==> src/rtl/vga_pixel_output.sv <==
// VGA 640x480@60 raster generator and pixel sink: publishes the pixel coordinate, expands RRRGGGBB
// input to 4-4-4 DAC levels and emits blanking and sync delay-matched to the returned pixel.
module vga_pixel_output #(
    parameter int H_ACTIVE   = 640,
    parameter int H_FP       = 16,
    parameter int H_SYNC     = 96,
    parameter int H_BP       = 48,
    parameter int V_ACTIVE   = 480,
    parameter int V_FP       = 10,
    parameter int V_SYNC     = 2,
    parameter int V_BP       = 33,
    parameter int PIPE_DELAY = 1
) (
    input  logic        clk,
    input  logic        reset,
    input  logic [7:0]  RGBIn,
    output logic [10:0] pixelX,
    output logic [10:0] pixelY,
    output logic        startOfFrame,
    output logic [3:0]  red,
    output logic [3:0]  green,
    output logic [3:0]  blue,
    output logic        hsyncN,
    output logic        vsyncN
);

    localparam logic [10:0] H_LAST     = 11'(H_ACTIVE + H_FP + H_SYNC + H_BP - 1);
    localparam logic [10:0] V_LAST     = 11'(V_ACTIVE + V_FP + V_SYNC + V_BP - 1);
    localparam logic [10:0] H_ACT      = 11'(H_ACTIVE);
    localparam logic [10:0] V_ACT      = 11'(V_ACTIVE);
    localparam logic [10:0] HS_FIRST   = 11'(H_ACTIVE + H_FP);
    localparam logic [10:0] HS_LAST    = 11'(H_ACTIVE + H_FP + H_SYNC - 1);
    localparam logic [10:0] VS_FIRST   = 11'(V_ACTIVE + V_FP);
    localparam logic [10:0] VS_LAST    = 11'(V_ACTIVE + V_FP + V_SYNC - 1);

    logic [10:0] h_count_r;
    logic [10:0] v_count_r;
    logic        active_s;
    logic        hs_s;
    logic        vs_s;
    logic        active_d_s;
    logic        hs_d_s;
    logic        vs_d_s;

    // Widen RRRGGGBB to 4-4-4 by replicating the top bits so full scale maps to 4'hF.
    function automatic logic [11:0] expand_rgb(input logic [7:0] pix);
        expand_rgb = {pix[7:5], pix[7], pix[4:2], pix[4], pix[1:0], pix[1:0]};
    endfunction

    // Raster counters; both wrap together at the last pixel of the last line.
    always_ff @(posedge clk) begin
        if (reset) begin
            h_count_r <= 11'd0;
            v_count_r <= 11'd0;
        end else if (h_count_r == H_LAST) begin
            h_count_r <= 11'd0;
            if (v_count_r == V_LAST) begin
                v_count_r <= 11'd0;
            end else begin
                v_count_r <= v_count_r + 11'd1;
            end
        end else begin
            h_count_r <= h_count_r + 11'd1;
        end
    end

    assign pixelX       = h_count_r;
    assign pixelY       = v_count_r;
    assign startOfFrame = (h_count_r == 11'd0) && (v_count_r == 11'd0);

    assign active_s = (h_count_r < H_ACT) && (v_count_r < V_ACT);
    assign hs_s     = (h_count_r >= HS_FIRST) && (h_count_r <= HS_LAST);
    assign vs_s     = (v_count_r >= VS_FIRST) && (v_count_r <= VS_LAST);

    // Flags travel alongside the upstream pixel pipeline so they line up with RGBIn.
    generate
        if (PIPE_DELAY == 0) begin : g_no_delay
            assign active_d_s = active_s;
            assign hs_d_s     = hs_s;
            assign vs_d_s     = vs_s;
        end else begin : g_delay
            logic [PIPE_DELAY-1:0] active_pipe_r;
            logic [PIPE_DELAY-1:0] hs_pipe_r;
            logic [PIPE_DELAY-1:0] vs_pipe_r;

            // Flag shift register, cleared on reset so no stale pixel or sync escapes.
            always_ff @(posedge clk) begin
                if (reset) begin
                    active_pipe_r <= '0;
                    hs_pipe_r     <= '0;
                    vs_pipe_r     <= '0;
                end else begin
                    active_pipe_r[0] <= active_s;
                    hs_pipe_r[0]     <= hs_s;
                    vs_pipe_r[0]     <= vs_s;
                    for (int i = 1; i < PIPE_DELAY; i++) begin
                        active_pipe_r[i] <= active_pipe_r[i-1];
                        hs_pipe_r[i]     <= hs_pipe_r[i-1];
                        vs_pipe_r[i]     <= vs_pipe_r[i-1];
                    end
                end
            end

            assign active_d_s = active_pipe_r[PIPE_DELAY-1];
            assign hs_d_s     = hs_pipe_r[PIPE_DELAY-1];
            assign vs_d_s     = vs_pipe_r[PIPE_DELAY-1];
        end
    endgenerate

    // DAC output register: expanded colour in the active area, black in blanking, sync alongside.
    always_ff @(posedge clk) begin
        if (reset) begin
            red    <= 4'h0;
            green  <= 4'h0;
            blue   <= 4'h0;
            hsyncN <= 1'b1;
            vsyncN <= 1'b1;
        end else begin
            if (active_d_s) begin
                {red, green, blue} <= expand_rgb(RGBIn);
            end else begin
                {red, green, blue} <= 12'h000;
            end
            hsyncN <= ~hs_d_s;
            vsyncN <= ~vs_d_s;
        end
    end

endmodule

==> config.mk <==
export PLATFORM = asap7
export DESIGN_NAME = vga_pixel_output
export DESIGN_NICKNAME = d
export VERILOG_FILES = /design/src/rtl/vga_pixel_output.sv
export SDC_FILE = /design/constraint.sdc
export NUM_CORES = 1
export LEC_CHECK = 0
export ABC_AREA = 0
export BUFFER_PORTS_ARGS = -buffer_cell BUFx2_ASAP7_75t_R
export CAP_MARGIN = 20
export CELL_PAD_IN_SITES_DETAIL_PLACEMENT = 1
export CELL_PAD_IN_SITES_GLOBAL_PLACEMENT = 1
export CORE_MARGIN = 1
export CORE_UTILIZATION = 42
export CORNER = TC
export CTS_CLUSTER_DIAMETER = 5
export DETAILED_ROUTE_END_ITERATION = 8
export PLACE_DENSITY_LB_ADDON = 0.1
export SLEW_MARGIN = 20
export SYNTH_ARGS = -nofsm -noshare
export SYNTH_HDL_FRONTEND = slang
export SYNTH_SLANG_ARGS = --single-unit
==> constraint.sdc <==
# times in ps, capacitances in fF
create_clock -name clk -period 640 [get_ports clk]
set_input_delay 32 -clock clk [delete_from_list [all_inputs] [get_ports clk]]
set_output_delay 32 -clock clk [all_outputs]
set_load 2 [all_outputs]
==> results of run 1 <==
[power by group]
part | total, mW | switching (mW) | internal, mW
clock network | 0.0384 | 0.0209 | 0.0175
logic | 0.00962 | 0.00419 | 0.00541
registers | 0.0662 | 0.000838 | 0.0653
[worst min-delay path, delay by kind of cell]
family / cells / cell delay [ps]
compound gates: 1 / 11
buf+inv: 2 / 37
[cells by family after synthesis]
group,count (synthesis)
XOR/XNOR,4
AND/OR/NAND/NOR,77
AO/OA/AOI/OAI,18
flip-flops,35
buffers and inverters,51
[cell type report]
class | count | area share
inverter | 36 | 0.0564
clock buffer | 8 | 0.0253
multi-input combinational | 99 | 0.358
sequential | 35 | 0.362
timing repair buffer | 55 | 0.142
tap | 54 | 0.0559
[cells in the mapped netlist]
master,number,area [µm²]
AND3x1_ASAP7_75t_R,15,1.31
BUFx3_ASAP7_75t_R,1,0.0875
OR3x1_ASAP7_75t_R,10,0.875
OR2x2_ASAP7_75t_R,5,0.437
AOI21x1_ASAP7_75t_R,2,0.233
OAI21x1_ASAP7_75t_R,10,1.17
AND4x1_ASAP7_75t_R,5,0.510
AND2x2_ASAP7_75t_R,12,1.05
NOR2x1_ASAP7_75t_R,2,0.175
INVx1_ASAP7_75t_R,35,1.53
OA211x2_ASAP7_75t_R,4,0.467
BUFx2_ASAP7_75t_R,11,0.802
OA31x2_ASAP7_75t_R,1,0.219
OR4x1_ASAP7_75t_R,9,0.919
AND3x2_ASAP7_75t_R,4,0.408
NAND3x1_ASAP7_75t_R,1,0.160
OR5x1_ASAP7_75t_R,4,0.467
AO21x1_ASAP7_75t_R,1,0.0875
DFFHQNx1_ASAP7_75t_R,35,10.2
BUFx6f_ASAP7_75t_R,3,0.437
AND5x1_ASAP7_75t_R,3,0.350
XOR2x2_ASAP7_75t_R,1,0.160
INVx2_ASAP7_75t_R,1,0.0583
NAND2x1_ASAP7_75t_R,7,0.612
XNOR2x2_ASAP7_75t_R,3,0.481
[registers in the layout (all words and copies together) (netlist names)]
name               flops
active_d_s             1
red                    3
g_delay.vs_pipe_r      1
pixelY                11
hsyncN                 1
pixelX                11
vsyncN                 1
g_delay.hs_pipe_r      1
blue                   2
green                  3
[path summary, 6_finish.rpt]
| kind | from | to | depth (start not counted) |
|---|---|---|---|
| min reg2reg | g_delay.hs_pipe_r | hsyncN | 1 |
| max reg2reg | pixelX[4] | pixelY[2] | 4 |
| min | reset | pixelY[0] | 3 |
| max | pixelX[4] | pixelY[2] | 4 |
[metal layers]
layer / share of wire / GRT usage / up-vias
M1: - / - / 699
M2: 0.39 / 0.138 / 879
M3: 0.48 / 0.138 / 76
M4: 0.076 / 0.0296 / 27
M5: 0.046 / 0.0266 / 0
M6: 0 / 0 / 0
M7: 0 / 0 / -
==> results.sh, run 1 <==
export IMPL_cts_setup_buffers=0
export IMPL_ys_seq_elements=35
export IMPL_synth_compound_area_frac=0.0936
export IMPL_largest_fanout_on_the_critical_path=17
export IMPL_floorplan_die_height_um=9.43
export IMPL_setup_worst_path_end_class="flop"
export IMPL_crit_family="simple AND/OR/NAND/NOR gates"
export IMPL_m4_length_um=35
export IMPL_place_detailed_instances=270
export IMPL_p_per_area_nw_per_um2=4050
export IMPL_synth_simple_gate_area_share=0.313
export IMPL_worstPathRequired_ps=689
export IMPL_antenna_diode_count=0
export IMPL_core_area_um2=53.9
export IMPL_max_slew_worst_pin_slew_ps=141
export IMPL_p_leak_nw=26.5
export IMPL_finalSetupViolCount=0
export IMPL_postLayoutCellArea_um2=28.2
export IMPL_instances_no_fill=287
export IMPL_viasPerCell=5.86
export IMPL_flow_area_growth_from_synthesis_pct=21.4
export IMPL_crit_path_cell_trace="OR5x1, OR4x1, OA31x2, OA211x2"
export IMPL_detailed_place_hpwl_um=347
export IMPL_row_count=27
export IMPL_timing_critical_path_from_type="flop"
export IMPL_worst_hold_margin_ps=12.1
export IMPL_outcome="finished clean"
export IMPL_combinational_family_with_the_most_area_after_synthesis="simple AND/OR/NAND/NOR gates"
export IMPL_post_place_cell_area_um2=26.8
export IMPL_cts_repair_resize_count=0
export IMPL_buffer_and_inverter_count_on_the_worst_path=0
export IMPL_min_delay_path_class="primary input to flop"
export IMPL_synthesis_area_um2=23.2
export IMPL_max_freq_mhz=2980
export IMPL_place_gp_congestion=0.522
export IMPL_worst_setup_path_type="flop to flop"
export IMPL_post_synthesis_xor_xnor_area_fraction=0.0276
export IMPL_clk_insertion_delay_late_ps=52
export IMPL_synthesized_netlist_cell_count=185
export IMPL_finalWirelength_um=460
export IMPL_clk_root_buffer_cell="BUFx2_ASAP7_75t_R"
export IMPL_setup_tns_ps=0
export IMPL_max_cap_viol_count=0
export IMPL_via_count_of_the_first_global_routing_pass=1747
export IMPL_slew_violations=0
export IMPL_avgSynthCellArea_um2=0.125
export IMPL_drt_drc_violations_left=0
export IMPL_track_usage=0.0683
export IMPL_m3RoutedLength_um=223
export IMPL_start_util=0.430
export IMPL_grt_pass1_wl_um=776
export IMPL_detail_route_wl_per_cell_um=1.60
export IMPL_clk_pin_slew_worst_paths_ps=32
export IMPL_timing_critical_path_arrival_ps=385
export IMPL_ir_worst_vdd_v=0.000895
export IMPL_maximum_number_of_pins_on_one_net_before_global_route_repair=20
export IMPL_layout_drive_gt1_share=0.403
export IMPL_die_w_um=9.43
export IMPL_postCtsHoldBufs=9
export IMPL_floorplan_die_area_um2=89.0
export IMPL_layout_commonest_cell="BUFx2_ASAP7_75t_R"
export IMPL_finalPower_mw=0.114
export IMPL_timing_slew_headroom=0.560
export IMPL_crit_path_top_delay_cell="OR4x1_ASAP7_75t_R"
export IMPL_dp_slack_ps=312
export IMPL_max_clock_skew_ps=4.27
export IMPL_drt_pass1_iterations=3
export IMPL_global_route_overflow_total=0
export IMPL_cts_sinks=35
export IMPL_ant_nets=0
export IMPL_postLayoutCoreUtil=0.523
export IMPL_pin_count=47
export IMPL_post_route_period_util=0.524
export IMPL_finish_net_count=242
export IMPL_synth_adder_area_share=0
export IMPL_cts_tree="done"
export IMPL_mappedNetlistNets=195
export IMPL_timing_final_ws_setup_ps=305
export IMPL_multiInputGateArea_um2=10.1
export IMPL_cts_made_buffers=5
export IMPL_rsz_0062_raised_after_global_routing="no"
export IMPL_htree_levels=2
export IMPL_sequential_cell_area_um2=10.2
export IMPL_route_vias_total=1681
export IMPL_port_buffers=46
export IMPL_drtIter0Drc=53
export IMPL_reg_to_reg_setup_timing_slack_ps=305
export IMPL_min_period_ps=335
export IMPL_largest_stage_delay_on_the_critical_path_ps=97
export IMPL_synth_sequential_area_ratio=0.440
export IMPL_cts_max_path_buffers=2
export IMPL_hold_viol_final=0
export IMPL_layout_common_cells="62 x BUFx2_ASAP7_75t_R, 35 x INVx1_ASAP7_75t_R, 35 x DFFHQNx1_ASAP7_75t_R"
export IMPL_final_fill_count=405
export IMPL_number_of_distinct_library_cell_variants_in_the_gate_level_netlist_after_synthesis=25
export IMPL_ys_warn_count=1
export IMPL_routed_m2_length_um=179
(Power assumes the default switching activity.)
==> inputs of run 2 (changes only) <==
--- a/config.mk
+++ b/config.mk
@@ -11,7 +11,7 @@
 export CELL_PAD_IN_SITES_DETAIL_PLACEMENT = 1
 export CELL_PAD_IN_SITES_GLOBAL_PLACEMENT = 1
 export CORE_MARGIN = 1
-export CORE_UTILIZATION = 42
+export CORE_UTILIZATION = 37
 export CORNER = TC
 export CTS_CLUSTER_DIAMETER = 5
 export DETAILED_ROUTE_END_ITERATION = 8
==> constraint.sdc (replaced) <==
# times in ps, capacitances in fF
create_clock -name clk -period 307 [get_ports clk]
set_input_delay 15.35 -clock clk [delete_from_list [all_inputs] [get_ports clk]]
set_output_delay 15.35 -clock clk [all_outputs]
set_load 2 [all_outputs]
==> run 2 against run 1 <==
Against the previous run: register-to-register slack worse by 280 ps; clock-buffer cell count unchanged; global-route usage down 0.34 points; sequential share of layout area down 3.0 points; final area up 9.2%; hold slack worse by 7.7 ps; critical endpoint is now startOfFrame; largest power group unchanged.
==> results.sh, run 2 (same netlist as run 1, synthesis figures left out) <==
export IMPL_global_route_overflow_total=0
export IMPL_max_freq_mhz=3390
export IMPL_min_period_ps=295
export IMPL_worst_hold_margin_ps=4.39
export IMPL_finalPower_mw=0.270
export IMPL_outcome="finished clean"
export IMPL_min_delay_path_class="primary input to flop"
export IMPL_ir_worst_vdd_v=0.00304
export IMPL_place_detailed_instances=289
export IMPL_timing_slew_headroom=0.743
export IMPL_clk_pin_slew_worst_paths_ps=35
export IMPL_layout_drive_gt1_share=0.465
export IMPL_grt_pass1_wl_um=811
export IMPL_finalSetupViolCount=0
export IMPL_setup_tns_ps=0
export IMPL_antenna_diode_count=0
export IMPL_detailed_place_hpwl_um=379
export IMPL_finalWirelength_um=503
export IMPL_m4_length_um=46
export IMPL_drt_pass1_iterations=2
export IMPL_instances_no_fill=316
export IMPL_max_slew_worst_pin_slew_ps=82.3
export IMPL_die_w_um=9.92
export IMPL_post_route_period_util=0.962
export IMPL_p_leak_nw=31.1
export IMPL_timing_critical_path_arrival_ps=280
export IMPL_pin_count=47
export IMPL_cts_tree="done"
export IMPL_slew_violations=0
export IMPL_track_usage=0.0649
export IMPL_rsz_0062_raised_after_global_routing="no"
export IMPL_setup_worst_path_end_class="output port"
export IMPL_largest_fanout_on_the_critical_path=3
export IMPL_cts_made_buffers=5
export IMPL_cts_sinks=35
export IMPL_finish_net_count=267
export IMPL_floorplan_die_height_um=9.92
export IMPL_hold_viol_final=0
export IMPL_via_count_of_the_first_global_routing_pass=1841
export IMPL_row_count=29
export IMPL_ant_nets=0
export IMPL_layout_commonest_cell="BUFx2_ASAP7_75t_R"
export IMPL_worst_r2r_cell_count=5
export IMPL_maximum_number_of_pins_on_one_net_before_global_route_repair=20
export IMPL_max_clock_skew_ps=5.64
export IMPL_m3RoutedLength_um=253
export IMPL_route_vias_total=1831
export IMPL_post_place_cell_area_um2=28.3
export IMPL_place_gp_congestion=0.489
export IMPL_port_buffers=46
export IMPL_routed_m2_length_um=178
export IMPL_drt_drc_violations_left=0
export IMPL_floorplan_die_area_um2=98.4
export IMPL_dp_slack_ps=33.2
export IMPL_worstPathRequired_ps=292
export IMPL_timing_critical_path_from_type="flop"
export IMPL_viasPerCell=5.79
export IMPL_start_util=0.376
export IMPL_postLayoutCellArea_um2=30.8
export IMPL_clk_insertion_delay_late_ps=54
export IMPL_worst_setup_path_type="flop to output port"
export IMPL_max_cap_viol_count=0
export IMPL_p_per_area_nw_per_um2=8770
export IMPL_cts_max_path_buffers=2
export IMPL_postLayoutCoreUtil=0.498
export IMPL_min_path_cells=4
export IMPL_timing_final_ws_setup_ps=11.8
export IMPL_flow_area_growth_from_synthesis_pct=32.5
export IMPL_clk_root_buffer_cell="BUFx2_ASAP7_75t_R"
export IMPL_drtIter0Drc=16
export IMPL_layout_common_cells="68 x BUFx2_ASAP7_75t_R, 35 x INVx1_ASAP7_75t_R, 34 x DFFHQNx1_ASAP7_75t_R"
export IMPL_detail_route_wl_per_cell_um=1.59
export IMPL_core_area_um2=61.7
export IMPL_htree_levels=2
[run 2: changes by cell type in the layout (fill, tap and decap cells not counted), sizes merged]
cell,delta
BUF,+25
[run 2: final timing paths]
path,slack [ps],end,startpoint
worst min-delay path,4,g_delay.hs_pipe_r,reset
worst max-delay path,12,startOfFrame,pixelX[8]
worst max register to register,29,pixelY[9],pixelX[2]
worst min register to register,54,vsyncN,g_delay.vs_pipe_r
[run 2: metal layers]
layer	part of all wire	track usage	up-vias
M7	0	0	-
M4	0.091	0.0331	32
M6	0	0	0
M3	0.50	0.137	85
M2	0.35	0.121	965
M1	-	-	749
M5	0.050	0.0259	0
[run 2: critical path: stages (launching register included)]
cell and delay (ps):
DFFHQNx1_ASAP7_75t_R 61, BUFx3_ASAP7_75t_R 23, AND4x1_ASAP7_75t_R 31, AND3x1_ASAP7_75t_R 24
AND3x1_ASAP7_75t_R 24, AND5x1_ASAP7_75t_R 42, BUFx3_ASAP7_75t_R 21
[run 2: layout make-up]
type | instances | area [µm²]
tap | 58 | 1.69
multi-input combinational | 99 | 10.1
clock buffer | 8 | 1.04
sequential | 35 | 10.2
inverter | 36 | 1.59
fill | 438 | 31.0
timing repair buffer | 80 | 6.14
[run 2: where the power goes]
part	switching (mW)	leakage, nW	internal [mW]
clock network	0.0481	1.33	0.0606
registers	0.00100	7.76	0.136
logic	0.0103	22.0	0.0138
total	0.0594	31.1	0.210
[run 2: repair_timing]
action	4_1_cts	5_1_grt
gates resized for setup	0	2
setup buffers	0	1
hold endpoints to repair	12	0
setup endpoints to repair	0	1
hold buffers	18	0
